`src/rtl/adder_bist_pkg.sv`:
```
// Shared types and sizing helpers for the adder built-in self-tester.
package adder_bist_pkg;

    typedef enum logic [1:0] {
        ST_IDLE  = 2'd0,
        ST_RUN   = 2'd1,
        ST_FLUSH = 2'd2,
        ST_DONE  = 2'd3
    } state_t;

    localparam int unsigned DEF_WIDTH = 2;
    localparam int unsigned VEC_W     = 2 * DEF_WIDTH + 1;

    function automatic int unsigned vec_w(input int unsigned width);
        return 2 * width + 1;
    endfunction

    function automatic int unsigned num_vec(input int unsigned width);
        return 32'd1 << (2 * width + 1);
    endfunction

endpackage

```
`src/rtl/adder_bist_golden.sv`:
```
// Combinational reference adder; result is {carry, sum} at full WIDTH+1 precision.
module adder_bist_golden #(
    parameter int unsigned WIDTH = 2
) (
    input  logic [WIDTH-1:0] i_a,
    input  logic [WIDTH-1:0] i_b,
    input  logic             i_cin,
    output logic [WIDTH:0]   o_res
);

    assign o_res = (WIDTH+1)'(i_a) + (WIDTH+1)'(i_b) + (WIDTH+1)'(i_cin);

endmodule

```
`src/rtl/adder_bist.sv`:
```
// Exhaustive {a,b,cin} sweep of an external adder with a drive/check pipeline,
// saturating mismatch counter and first-failing-vector capture.
module adder_bist
    import adder_bist_pkg::*;
#(
    parameter int unsigned WIDTH = DEF_WIDTH,
    parameter int unsigned ERR_W = 6
) (
    input  logic               clk,
    input  logic               rst,
    input  logic               start,
    output logic [WIDTH-1:0]   dut_a,
    output logic [WIDTH-1:0]   dut_b,
    output logic               dut_cin,
    input  logic [WIDTH-1:0]   dut_sum,
    input  logic               dut_carry,
    output logic               busy,
    output logic               done,
    output logic               pass,
    output logic [ERR_W-1:0]   err_count,
    output logic [2*WIDTH:0]   first_fail
);

    localparam int unsigned VW = vec_w(WIDTH);
    localparam logic [VW-1:0] VEC_LAST = {VW{1'b1}};

    state_t           r_state;
    logic [VW-1:0]    r_vec;
    logic [VW-1:0]    r_cap_vec;
    logic [WIDTH:0]   r_cap_res;
    logic             r_cap_valid;
    logic [ERR_W-1:0] r_err;
    logic [VW-1:0]    r_first;
    logic             r_busy;
    logic             r_done;
    logic             r_pass;

    logic [WIDTH:0]   w_exp;
    logic             w_mismatch;
    logic [ERR_W-1:0] w_err_next;

    // Check stage: reference result for the vector captured last cycle
    adder_bist_golden #(.WIDTH(WIDTH)) u_golden (
        .i_a   (r_cap_vec[VW-1 -: WIDTH]),
        .i_b   (r_cap_vec[WIDTH:1]),
        .i_cin (r_cap_vec[0]),
        .o_res (w_exp)
    );

    always_comb begin
        w_mismatch = r_cap_valid && (r_cap_res != w_exp);
        w_err_next = r_err;
        if (w_mismatch && !(&r_err)) begin
            w_err_next = r_err + ERR_W'(1);
        end
    end

    // r_vec is both the sweep counter and the registered drive onto the adder
    always_ff @(posedge clk) begin
        if (rst) begin
            r_state     <= ST_IDLE;
            r_vec       <= '0;
            r_cap_vec   <= '0;
            r_cap_res   <= '0;
            r_cap_valid <= 1'b0;
            r_err       <= '0;
            r_first     <= '0;
            r_busy      <= 1'b0;
            r_done      <= 1'b0;
            r_pass      <= 1'b0;
        end else begin
            r_cap_vec   <= r_vec;
            r_cap_res   <= {dut_carry, dut_sum};
            r_cap_valid <= (r_state == ST_RUN);
            r_err       <= w_err_next;
            if (w_mismatch && (r_err == '0)) begin
                r_first <= r_cap_vec;
            end

            case (r_state)
                ST_IDLE, ST_DONE: begin
                    if (start) begin
                        r_state     <= ST_RUN;
                        r_vec       <= '0;
                        r_err       <= '0;
                        r_first     <= '0;
                        r_cap_valid <= 1'b0;
                        r_busy      <= 1'b1;
                        r_done      <= 1'b0;
                        r_pass      <= 1'b0;
                    end
                end
                ST_RUN: begin
                    if (r_vec == VEC_LAST) begin
                        r_state <= ST_FLUSH;
                        r_vec   <= '0;
                    end else begin
                        r_vec <= r_vec + VW'(1);
                    end
                end
                ST_FLUSH: begin
                    // Last compare retires this edge, so pass uses the updated count
                    r_state <= ST_DONE;
                    r_busy  <= 1'b0;
                    r_done  <= 1'b1;
                    r_pass  <= (w_err_next == '0);
                end
                default: r_state <= ST_IDLE;
            endcase
        end
    end

    assign dut_a      = r_vec[VW-1 -: WIDTH];
    assign dut_b      = r_vec[WIDTH:1];
    assign dut_cin    = r_vec[0];
    assign busy       = r_busy;
    assign done       = r_done;
    assign pass       = r_pass;
    assign err_count  = r_err;
    assign first_fail = r_first;

endmodule

```
`config.mk`:
```
export PLATFORM = ihp-sg13g2
export DESIGN_NAME = adder_bist
export DESIGN_NICKNAME = d
export VERILOG_FILES = /design/src/rtl/adder_bist_pkg.sv /design/src/rtl/adder_bist_golden.sv /design/src/rtl/adder_bist.sv
export SDC_FILE = /design/constraint.sdc
export NUM_CORES = 1
export LEC_CHECK = 0
export CAP_MARGIN = 25
export CORE_MARGIN = 25
export CORE_UTILIZATION = 40
export DETAILED_ROUTE_END_ITERATION = 10
export DONT_BUFFER_PORTS = 1
export PLACE_DENSITY = 0.57
export RECOVER_POWER = 50
export SYNTH_ARGS = -nofsm -noshare
export SYNTH_HDL_FRONTEND = slang
export SYNTH_SLANG_ARGS = --single-unit
```
`constraint.sdc`:
```
create_clock -name clk -period 1.3 [get_ports clk]
set_clock_uncertainty 0.2 [all_clocks]
set_input_delay 0.39 -clock clk [delete_from_list [all_inputs] [get_ports clk]]
set_output_delay 0.39 -clock clk [all_outputs]
set_load 0.05 [all_outputs]
```
==> qor.yml, run 1 <==
status: "complete, but fails checks"
violations: "setup timing"
antenna_found_initial: 0
rows: 21
wl_metal2_um: 2740
drt-total-wl_um: 4760
drv_slew: 0
drt_iter0_drc: 57
placed_cell_area_um2: 3030
n_fill_cell: 402
taps: 0
power_density_nw_per_um2: 585
max_freq_ghz: 0.759
synth_warnings: 1
die_h_um: 132
gr-total-overflow: 0
antenna_cells: 0
fin_crit_sh_pct: 101
synth.avg_cell_area_um2: 18.0
min_period_ns: 1.32
gp_congestion: 0.480
synth_area_um2: 2670
drtPass1Iterations: 4
setup_violations: 6
postRouteAntennaNets: 0
cts_max_path_buffers: 2
netSwitchingFraction_pct: 16.0
cts.sinks: 30
switchingPower_uw: 305
grt_util_all_layers_pct: 4.05
mostFrequentLayoutCells: "tiehi (30), buf_1 (25), dfrbpq_1 (21), o21ai_1 (14), and2_1 (12)"
slowest_delay_ns: 0.20
layout_commonest_cell: "tiehi"
vias: 1181
core_um2: 6440
worst-endpoint-required_ns: 1.21
grt_max_degree: 20
p_clk_share_pct: 28.1
cts_root_buf: "buf_4"
initial_core_util_pct: 41.4
cts-hold-fix-buffers: 0
drc: 0
cp_slowest_cell: "dfrbpq_1"
register_area_um2: 1490
post_route_cells_drive_above_1_share_pct: 16.1
syn-instance-count: 148
grt_pass1_wl_um: 7600
cts_buffers: 9
share_comb_of_total_power_pct: 4.7
dieArea_um2: 17300
rsz0062_at_grt: "yes"
drv_fanout: 0
wl_metal3_um: 1880
hold_viol: 0
clkTransAtPathRegs_ns: 0.04
p_int_uw: 1600
areaGrowthSynthToFinish_pct: 22.3
critPathKind: "register to register"
wl_per_cell_um: 21.8
dp_hpwl_um: 3590
multiInputGateArea_um2: 1110
drv_cap: 0
ys_seq_area_share_pct: 55.1
finalWorstSetupSlack_ns: -0.0174
slew_headroom_pct: 87.9
insertion_delay_ns: 0.22
endpoint_kind: "register"
routed_via_density: 5.42
pre_cts_ws_ns: -0.0664
fin_tns_setup_ns: -0.0630
worstPathCellList: "xnor2_1 -> xnor2_1 -> xnor2_1 -> nor3_2 -> buf_1 -> nor2_2 -> mux2_1"
ys_types: 31
io_pins: 25
crit_arrival_ns: 1.22
crit_path_frequent_cell: "xnor2_1"
crit_fanout: 5
grt_pass1_vias: 1190
ys_seq_elements: 30
hp-class: "input pin to register"
cts_max_level: 3
layout.nets: 219
cts_tree: "done"
worst_slew_pin_slew_ns: 0.303
start_kind: "register"
ir_worst_vdd_v: 0.00260
wl_metal4_um: 139
pwr-share-seq_pct: 67.2
fp.dieW_um: 132
portBuffers: 0
power_uw: 1910
leakage_uw: 0.207
stdcell_area_um2: 3260
cell type report:
class	count	area share, %
sequential	30	45.6
timing repair buffer	29	7.12
clock buffer	14	5.12
multi-input combinational	107	34.2
tie	30	6.68
inverter	6	1.00
clock inverter	2	0.334
critical path: cells and delay by family (launching register included):
family	cells	cell delay (ns)
flip-flops	1	0.20
buffers and inverters	1	0.08
AND/OR/NAND/NOR	2	0.19
XOR/XNOR	3	0.33
multiplexers	1	0.20
logic make-up after synthesis:
logic type | after synthesis | share of synthesized area [%]
and+or+nand+nor | 61 | 21.7
DFF | 30 | 55.1
muxes | 5 | 3.40
AOI/OAI and AO/OA | 33 | 12.1
xor gates and xnor gates | 8 | 4.36
buffers and inverters | 10 | 3.00
other | 1 | 0.272
final timing paths:
path / from / end / slack, ns / depth (start not counted)
min: rst / r_cap_vec[1] / 0.02 / 1
max reg2reg: r_cap_vec[4] / first_fail[2] / -0.02 / 7
min reg2reg: r_vec[3] / r_cap_vec[3] / 0.08 / 2
max: r_cap_vec[4] / first_fail[2] / -0.02 / 7
flip-flops by register name, summed over array words and instances (netlist names):
signal / count
busy: 1
done: 1
err_count: 6
first_fail: 5
pass: 1
r_cap_res: 3
r_cap_valid: 1
r_cap_vec: 5
r_state: 2
r_vec: 5
power groups by stage:
| stage | Clock, uW | Combinational, uW | Sequential, uW |
|---|---|---|---|
| 2_1_floorplan | 0 | 66.9 | 1300 |
| 4_1_cts | 551 | 88.7 | 1280 |
| 3_3_place_gp | 0 | 85.5 | 1290 |
| 5_1_grt | 595 | 100 | 1280 |
| 3_5_place_dp | 0 | 86.9 | 1290 |
| 6_report | 535 | 90.0 | 1280 |
timing repair:
action,CTS,global route
pin swaps,6,12
setup buffers,2,2
resized for setup,5,9
endpoints found under the setup margin,14,17
routing by layer:
layer / vias up / part of all wire, % / track usage, %
Metal5: - / 0 / 0
Metal4: 0 / 2.9 / 0
Metal1: 640 / - / -
Metal2: 515 / 58 / 10.9
Metal3: 26 / 39 / 5.86
per-stage QoR:
step	std cells	utilization [%]	hold WS (ns)
after floorplan	177	-	0.113
after global placement	198	47.0	0.0873
after detailed placement	198	47.0	0.0871
after CTS	216	50.1	0.0180
after global routing	218	50.6	0.00291
final	218	50.6	0.0163
synth_stat cells, drive strengths merged:
cell type | n | share of area (%)
a21o | 4 | 1.9
a21oi | 13 | 4.6
a22oi | 2 | 0.81
and2 | 12 | 4.1
and3 | 2 | 0.95
buf | 4 | 1.8
dfrbpq | 30 | 55
inv | 6 | 1.2
mux2 | 5 | 3.4
nand2 | 5 | 1.4
nand2b | 1 | 0.34
nand3 | 3 | 1.0
nand3b | 1 | 0.48
nand4 | 4 | 1.6
nor2 | 12 | 3.4
nor2b | 8 | 2.9
nor3 | 7 | 2.7
o21ai | 14 | 4.8
or2 | 1 | 0.41
or3 | 4 | 2.0
or4 | 1 | 0.54
tiehi | 1 | 0.27
xnor2 | 6 | 3.3
xor2 | 2 | 1.1
Power figures use the tool's default switching activity.
==> inputs of run 2 (changes only) <==
--- a/config.mk
+++ b/config.mk
@@ -10,7 +10,7 @@
 export CORE_UTILIZATION = 40
 export DETAILED_ROUTE_END_ITERATION = 10
 export DONT_BUFFER_PORTS = 1
-export PLACE_DENSITY = 0.57
+export PLACE_DENSITY = 0.55
 export RECOVER_POWER = 50
 export SYNTH_ARGS = -nofsm -noshare
 export SYNTH_HDL_FRONTEND = slang
==> constraint.sdc (replaced) <==
create_clock -name clk -period 1.7 [get_ports clk]
set_clock_uncertainty 0.2 [all_clocks]
set_input_delay 0.51 -clock clk [delete_from_list [all_inputs] [get_ports clk]]
set_output_delay 0.51 -clock clk [all_outputs]
set_load 0.05 [all_outputs]
==> run 2 against run 1 <==
Effect of this change:
- the run now ends clean
- critical endpoint is now err_count[0]
- wire length down 8.2%
- sequential share of layout area up 2.6 points
- total power down 26%
- critical path type unchanged
==> qor.yml, run 2 (synthesized netlist as in run 1, its figures left out) <==
dp_hpwl_um: 3350  # -6.5%
postRouteAntennaNets: 0  # unchanged
ir_worst_vdd_v: 0.00565  # +120%
drtPass1Iterations: 4  # unchanged
antenna_cells: 0  # unchanged
worst-endpoint-required_ns: 1.59  # +0.38 ns
crit_fanout: 8  # +3
leakage_uw: 0.218  # +5.2%
gr-total-overflow: 0  # unchanged
stdcell_area_um2: 3050  # -6.3%
fin_cells: 196  # -10%
cts_root_buf: "buf_4"
endpoint_kind: "register"
wl_metal2_um: 2430  # -11%
cts_tree: "done"
die_h_um: 132  # unchanged
cts_resized: 0  # -5
dr.max_layer_used: "Metal4"
wl_metal4_um: 65  # -53%
grt_max_degree: 20  # unchanged
core_um2: 6440  # unchanged
p_clk_share_pct: 26.1  # -2.0 points
mostFrequentLayoutCells: "dfrbpq_1 (30), tiehi (30), o21ai_1 (14)"
largest_register_ffs: 6  # unchanged
grt_pass1_wl_um: 7140  # -6.0%
share_comb_of_total_power_pct: 4.3  # -0.4 points
power_density_nw_per_um2: 461  # -21%
antenna_found_initial: 0  # unchanged
dpl.cell_count: 185  # -6.6%
start_kind: "register"
areaGrowthSynthToFinish_pct: 14.6
critPathKind: "register to register"
cts.sinks: 30  # unchanged
utilization_pct: 47.4  # -3.2 points
drv_slew: 0  # unchanged
cts-hold-fix-buffers: 0  # unchanged
drv_cap: 0  # unchanged
gp_congestion: 0.481  # +0.31%
hp-class: "register to register"
drc: 0  # unchanged
placed_cell_area_um2: 2920  # -3.7%
crit_arrival_ns: 1.39  # +0.17 ns
io_pins: 25  # unchanged
drt_iter0_drc: 60  # +5.3%
post_route_cells_drive_above_1_share_pct: 7.14  # -8.9 points
rsz0062_at_grt: "no"
drt-total-wl_um: 4370  # -8.2%
cts_max_level: 3  # unchanged
rows: 21  # unchanged
cts_setup_buffers: 0  # -2
setup_violations: 0  # -6
wl_per_cell_um: 22.3  # +2.2%
pre_cts_ws_ns: 0.225  # +0.292 ns
switchingPower_uw: 222  # -27%
initial_core_util_pct: 41.4  # unchanged
fin_tns_setup_ns: 0  # +0.0630 ns
portBuffers: 0  # unchanged
netSwitchingFraction_pct: 15.8  # -0.18 points
hold_viol: 0  # unchanged
drv_fanout: 0  # unchanged
clkTransAtPathRegs_ns: 0.04  # about the same
slew_headroom_pct: 87.7  # -0.24 points
cts_max_path_buffers: 2  # unchanged
layout.nets: 202  # -7.8%
grt_util_all_layers_pct: 3.83  # -0.22 points
grt_pass1_vias: 1107  # -7.0%
min_period_ns: 1.50  # +0.183 ns
finalWorstSetupSlack_ns: 0.199  # +0.217 ns
cts_buffers: 9  # unchanged
taps: 0  # unchanged
p_int_uw: 1180  # -26%
fin_crit_sh_pct: 88.3  # -13 points
status: "finished clean"
vias: 1076  # -8.9%
routed_via_density: 5.49  # +1.3%
wl_metal3_um: 1880  # about the same
worst_slew_pin_slew_ns: 0.309  # +0.00601 ns
max_freq_ghz: 0.666  # -12%
pwr-share-seq_pct: 69.6  # +2.4 points
insertion_delay_ns: 0.22  # about the same
dieArea_um2: 17300  # unchanged
fp.dieW_um: 132  # unchanged
run 2: metrics by stage:
| step | hold slack [ns] | total power (uW) |
|---|---|---|
| after floorplan | 0.113 | 1050 |
| after global placement | 0.127 | 1050 |
| after detailed placement | 0.136 | 1050 |
| after CTS | 0.138 | 1420 |
| after global routing | 0.124 | 1470 |
| final | 0.133 | 1410 |
run 2: area by class of cell:
class / instances / area [um2]
tie: 30 / 218
clock buffer: 9 / 131
clock inverter: 2 / 10.9
multi-input combinational: 107 / 1100
sequential: 30 / 1470
fill: 399 / 3390
inverter: 6 / 32.7
timing repair buffer: 12 / 87.1
run 2: path summary, 6_finish.rpt:
kind                startpoint            to  slack, ns  cells past startpoint
setup / recovery  r_cap_vec[4]  err_count[0]       0.20                      7
hold reg to reg     r_state[1]    r_state[0]       0.13                      2
hold / removal      r_state[1]    r_state[0]       0.13                      2
setup reg to reg  r_cap_vec[4]  err_count[0]       0.20                      7
run 2: power groups by stage:
stage | logic, uW | clock network, uW | registers (uW)
3_5_place_dp | 60.3 | 0 | 990
4_1_cts | 60.5 | 385 | 979
5_1_grt | 68.7 | 418 | 979
3_3_place_gp | 59.0 | 0 | 989
6_report | 60.6 | 367 | 979
2_1_floorplan | 51.2 | 0 | 994
run 2: per-layer routing:
layer   GRT usage, %  vias up
Metal1             -      598
Metal3          5.80       10
Metal2          9.99      468
Metal5             0        -
Metal4             0        0
run 2: critical path: stages, from the launching register on:
cell	delay (ns)
dfrbpq_1	0.21
xnor2_1	0.11
xnor2_1	0.13
xnor2_1	0.12
nor3_2	0.23
buf_1	0.19
or3_2	0.13
a21oi_1	0.05
==> inputs of run 3 (changes only) <==
--- a/config.mk
+++ b/config.mk
@@ -7,10 +7,10 @@
 export LEC_CHECK = 0
 export CAP_MARGIN = 25
 export CORE_MARGIN = 25
-export CORE_UTILIZATION = 40
+export CORE_UTILIZATION = 55
 export DETAILED_ROUTE_END_ITERATION = 10
 export DONT_BUFFER_PORTS = 1
-export PLACE_DENSITY = 0.55
+export PLACE_DENSITY = 0.73
 export RECOVER_POWER = 50
 export SYNTH_ARGS = -nofsm -noshare
 export SYNTH_HDL_FRONTEND = slang
==> run 3 against run 2 <==
Effect of this change:
- cell count down 1.0%
- wire length fell by 4.2%
- critical path depth unchanged
- non-clock buffer count decreased by 2
- hold slack lost 0.012 ns
- highest routed layer unchanged
- combinational power shrank 4.5%
- critical endpoint is now err_count[3]
- die area shrank 17%
==> qor.yml, run 3 (synthesized netlist as in run 1, its figures left out) <==
status: "finished clean"
die_h_um: 120  # -9.1%
drv_slew: 0  # unchanged
wl_per_cell_um: 21.6  # -3.2%
cts_root_buf: "buf_2"
drc: 0  # unchanged
n_fill_cell: 247  # -38%
drv_fanout: 0  # unchanged
fp.dieW_um: 120  # -9.1%
worst_slew_pin_slew_ns: 0.300  # -0.00912 ns
cts_resized: 0  # unchanged
antenna_found_initial: 0  # unchanged
areaGrowthSynthToFinish_pct: 12.3
fin_tns_setup_ns: 0  # unchanged
rows: 18  # -14%
share_comb_of_total_power_pct: 4.5  # +0.2 points
p_int_uw: 1090  # -7.9%
cts.sinks: 30  # unchanged
pwr-share-seq_pct: 75.3  # +5.7 points
setup_violations: 0  # unchanged
cts_tree: "done"
crit_family: "simple AND/OR/NAND/NOR gates"
fin_crit_sh_pct: 89.0  # +0.71 points
hold_viol: 0  # unchanged
clkTransAtPathRegs_ns: 0.06  # +0.02 ns
leakage_uw: 0.117  # -46%
gp_congestion: 0.504  # +4.8%
stdcell_area_um2: 2990  # -2.0%
fin_cells: 194  # -1.0%
crit_arrival_ns: 1.43  # +0.04 ns
cts_max_path_buffers: 2  # unchanged
cts_setup_buffers: 0  # unchanged
io_pins: 25  # unchanged
worstPathCellList: "a21o_1 -> o21ai_1 -> xnor2_1 -> nor3_2 -> buf_1 -> or2_2 -> and3_1"
endpoint_kind: "register"
insertion_delay_ns: 0.24  # +0.02 ns
grt_pass1_wl_um: 6770  # -5.2%
layout.nets: 200  # -0.99%
drv_cap: 0  # unchanged
portBuffers: 0  # unchanged
placed_cell_area_um2: 2900  # -0.44%
mostFrequentLayoutCells: "dfrbpq_1 (30), tiehi (30), o21ai_1 (14), a21oi_1 (12), and2_1 (12)"
start_kind: "register"
hp-class: "input pin to register"
postRouteAntennaNets: 0  # unchanged
drt-total-wl_um: 4190  # -4.2%
cts-hold-fix-buffers: 0  # unchanged
core_um2: 4700  # -27%
ir_worst_vdd_v: 0.00474  # -16%
crit_fanout: 8  # unchanged
antenna_cells: 0  # unchanged
critPathKind: "register to register"
max_freq_ghz: 0.661  # -0.80%
register_area_um2: 1470  # unchanged
dpl.cell_count: 183  # -1.1%
power_uw: 1300  # -7.8%
cp_slowest_cell: "dfrbpq_1"
post_route_cells_drive_above_1_share_pct: 7.73  # +0.59 points
dieArea_um2: 14300  # -17%
netSwitchingFraction_pct: 15.9  # +0.11 points
min_period_ns: 1.51  # +0.0121 ns
grt_pass1_vias: 1067  # -3.6%
grt_util_all_layers_pct: 4.47  # +0.65 points
worst-endpoint-required_ns: 1.62  # +0.03 ns
largest_register_ffs: 6  # unchanged
taps: 0  # unchanged
cts_max_level: 3  # unchanged
initial_core_util_pct: 56.7  # +15 points
dp_hpwl_um: 3210  # -4.2%
gr-total-overflow: 0  # unchanged
power_density_nw_per_um2: 434  # -5.9%
drt_iter0_drc: 65  # +8.3%
rsz0062_at_grt: "no"
vias: 1115  # +3.6%
slowest_delay_ns: 0.25  # +0.02 ns
critPathBufInv: 1  # unchanged
multiInputGateArea_um2: 1100  # unchanged
cts_buffers: 9  # unchanged
grt_max_degree: 20  # unchanged
routed_via_density: 5.75  # +4.7%
drtPass1Iterations: 4  # unchanged
switchingPower_uw: 207  # -7.1%
slew_headroom_pct: 88.0  # +0.36 points
p_clk_share_pct: 20.2  # -5.9 points
==> run 3: cell count changes in the layout (fill, tap and decap cells not counted), sizes merged <==
| cell | delta |
|---|---|
| buf | -2 |
==> run 3: per-layer routing <==
layer	wire [um]	track usage, %	up-vias
Metal1	-	-	593
Metal2	2200	11.1	484
Metal5	0	0	-
Metal3	1840	7.19	38
Metal4	147	0.0333	0
==> run 3: through the flow <==
step           utilization [%]  hold WS [ns]  worst slack, ns
2_1_floorplan                -         0.113            0.326
3_3_place_gp              61.7         0.122            0.266
3_5_place_dp              61.7         0.137            0.228
4_1_cts                   63.7         0.113            0.197
5_1_grt                   63.6        0.0906           0.0728
6_report                  63.6         0.121            0.187
==> run 3: final timing paths <==
kind / start / end / slack, ns / cells after the start
min reg2reg: r_state[1] / r_state[0] / 0.14 / 2
max: r_cap_vec[0] / err_count[3] / 0.19 / 7
min: rst / r_cap_vec[0] / 0.12 / 1
max reg2reg: r_cap_vec[0] / err_count[3] / 0.19 / 7
==> run 3: layout make-up <==
type	instances	area share (%)
Sequential cell	30	49.1
Multi-Input combinational cell	107	36.9
Tie cell	30	7.28
Clock buffer	9	2.73
Timing Repair Buffer	10	2.49
Inverter	6	1.09
Clock inverter	2	0.364
==> run 3: worst reg2reg max path, stage by stage (launching register included) <==
cell and delay (ns):
dfrbpq_1 0.25, a21o_1 0.14, o21ai_1 0.06, xnor2_1 0.12, nor3_2 0.20, buf_1 0.20
or2_2 0.13, and3_1 0.10
==> run 3: power by group through the flow <==
stage | Clock [uW] | Sequential [uW] | Combinational (uW)
6_report | 262 | 978 | 57.9
5_1_grt | 305 | 977 | 65.2
4_1_cts | 273 | 977 | 57.6
3_5_place_dp | 0 | 991 | 57.5
3_3_place_gp | 0 | 991 | 56.1
2_1_floorplan | 0 | 994 | 51.2
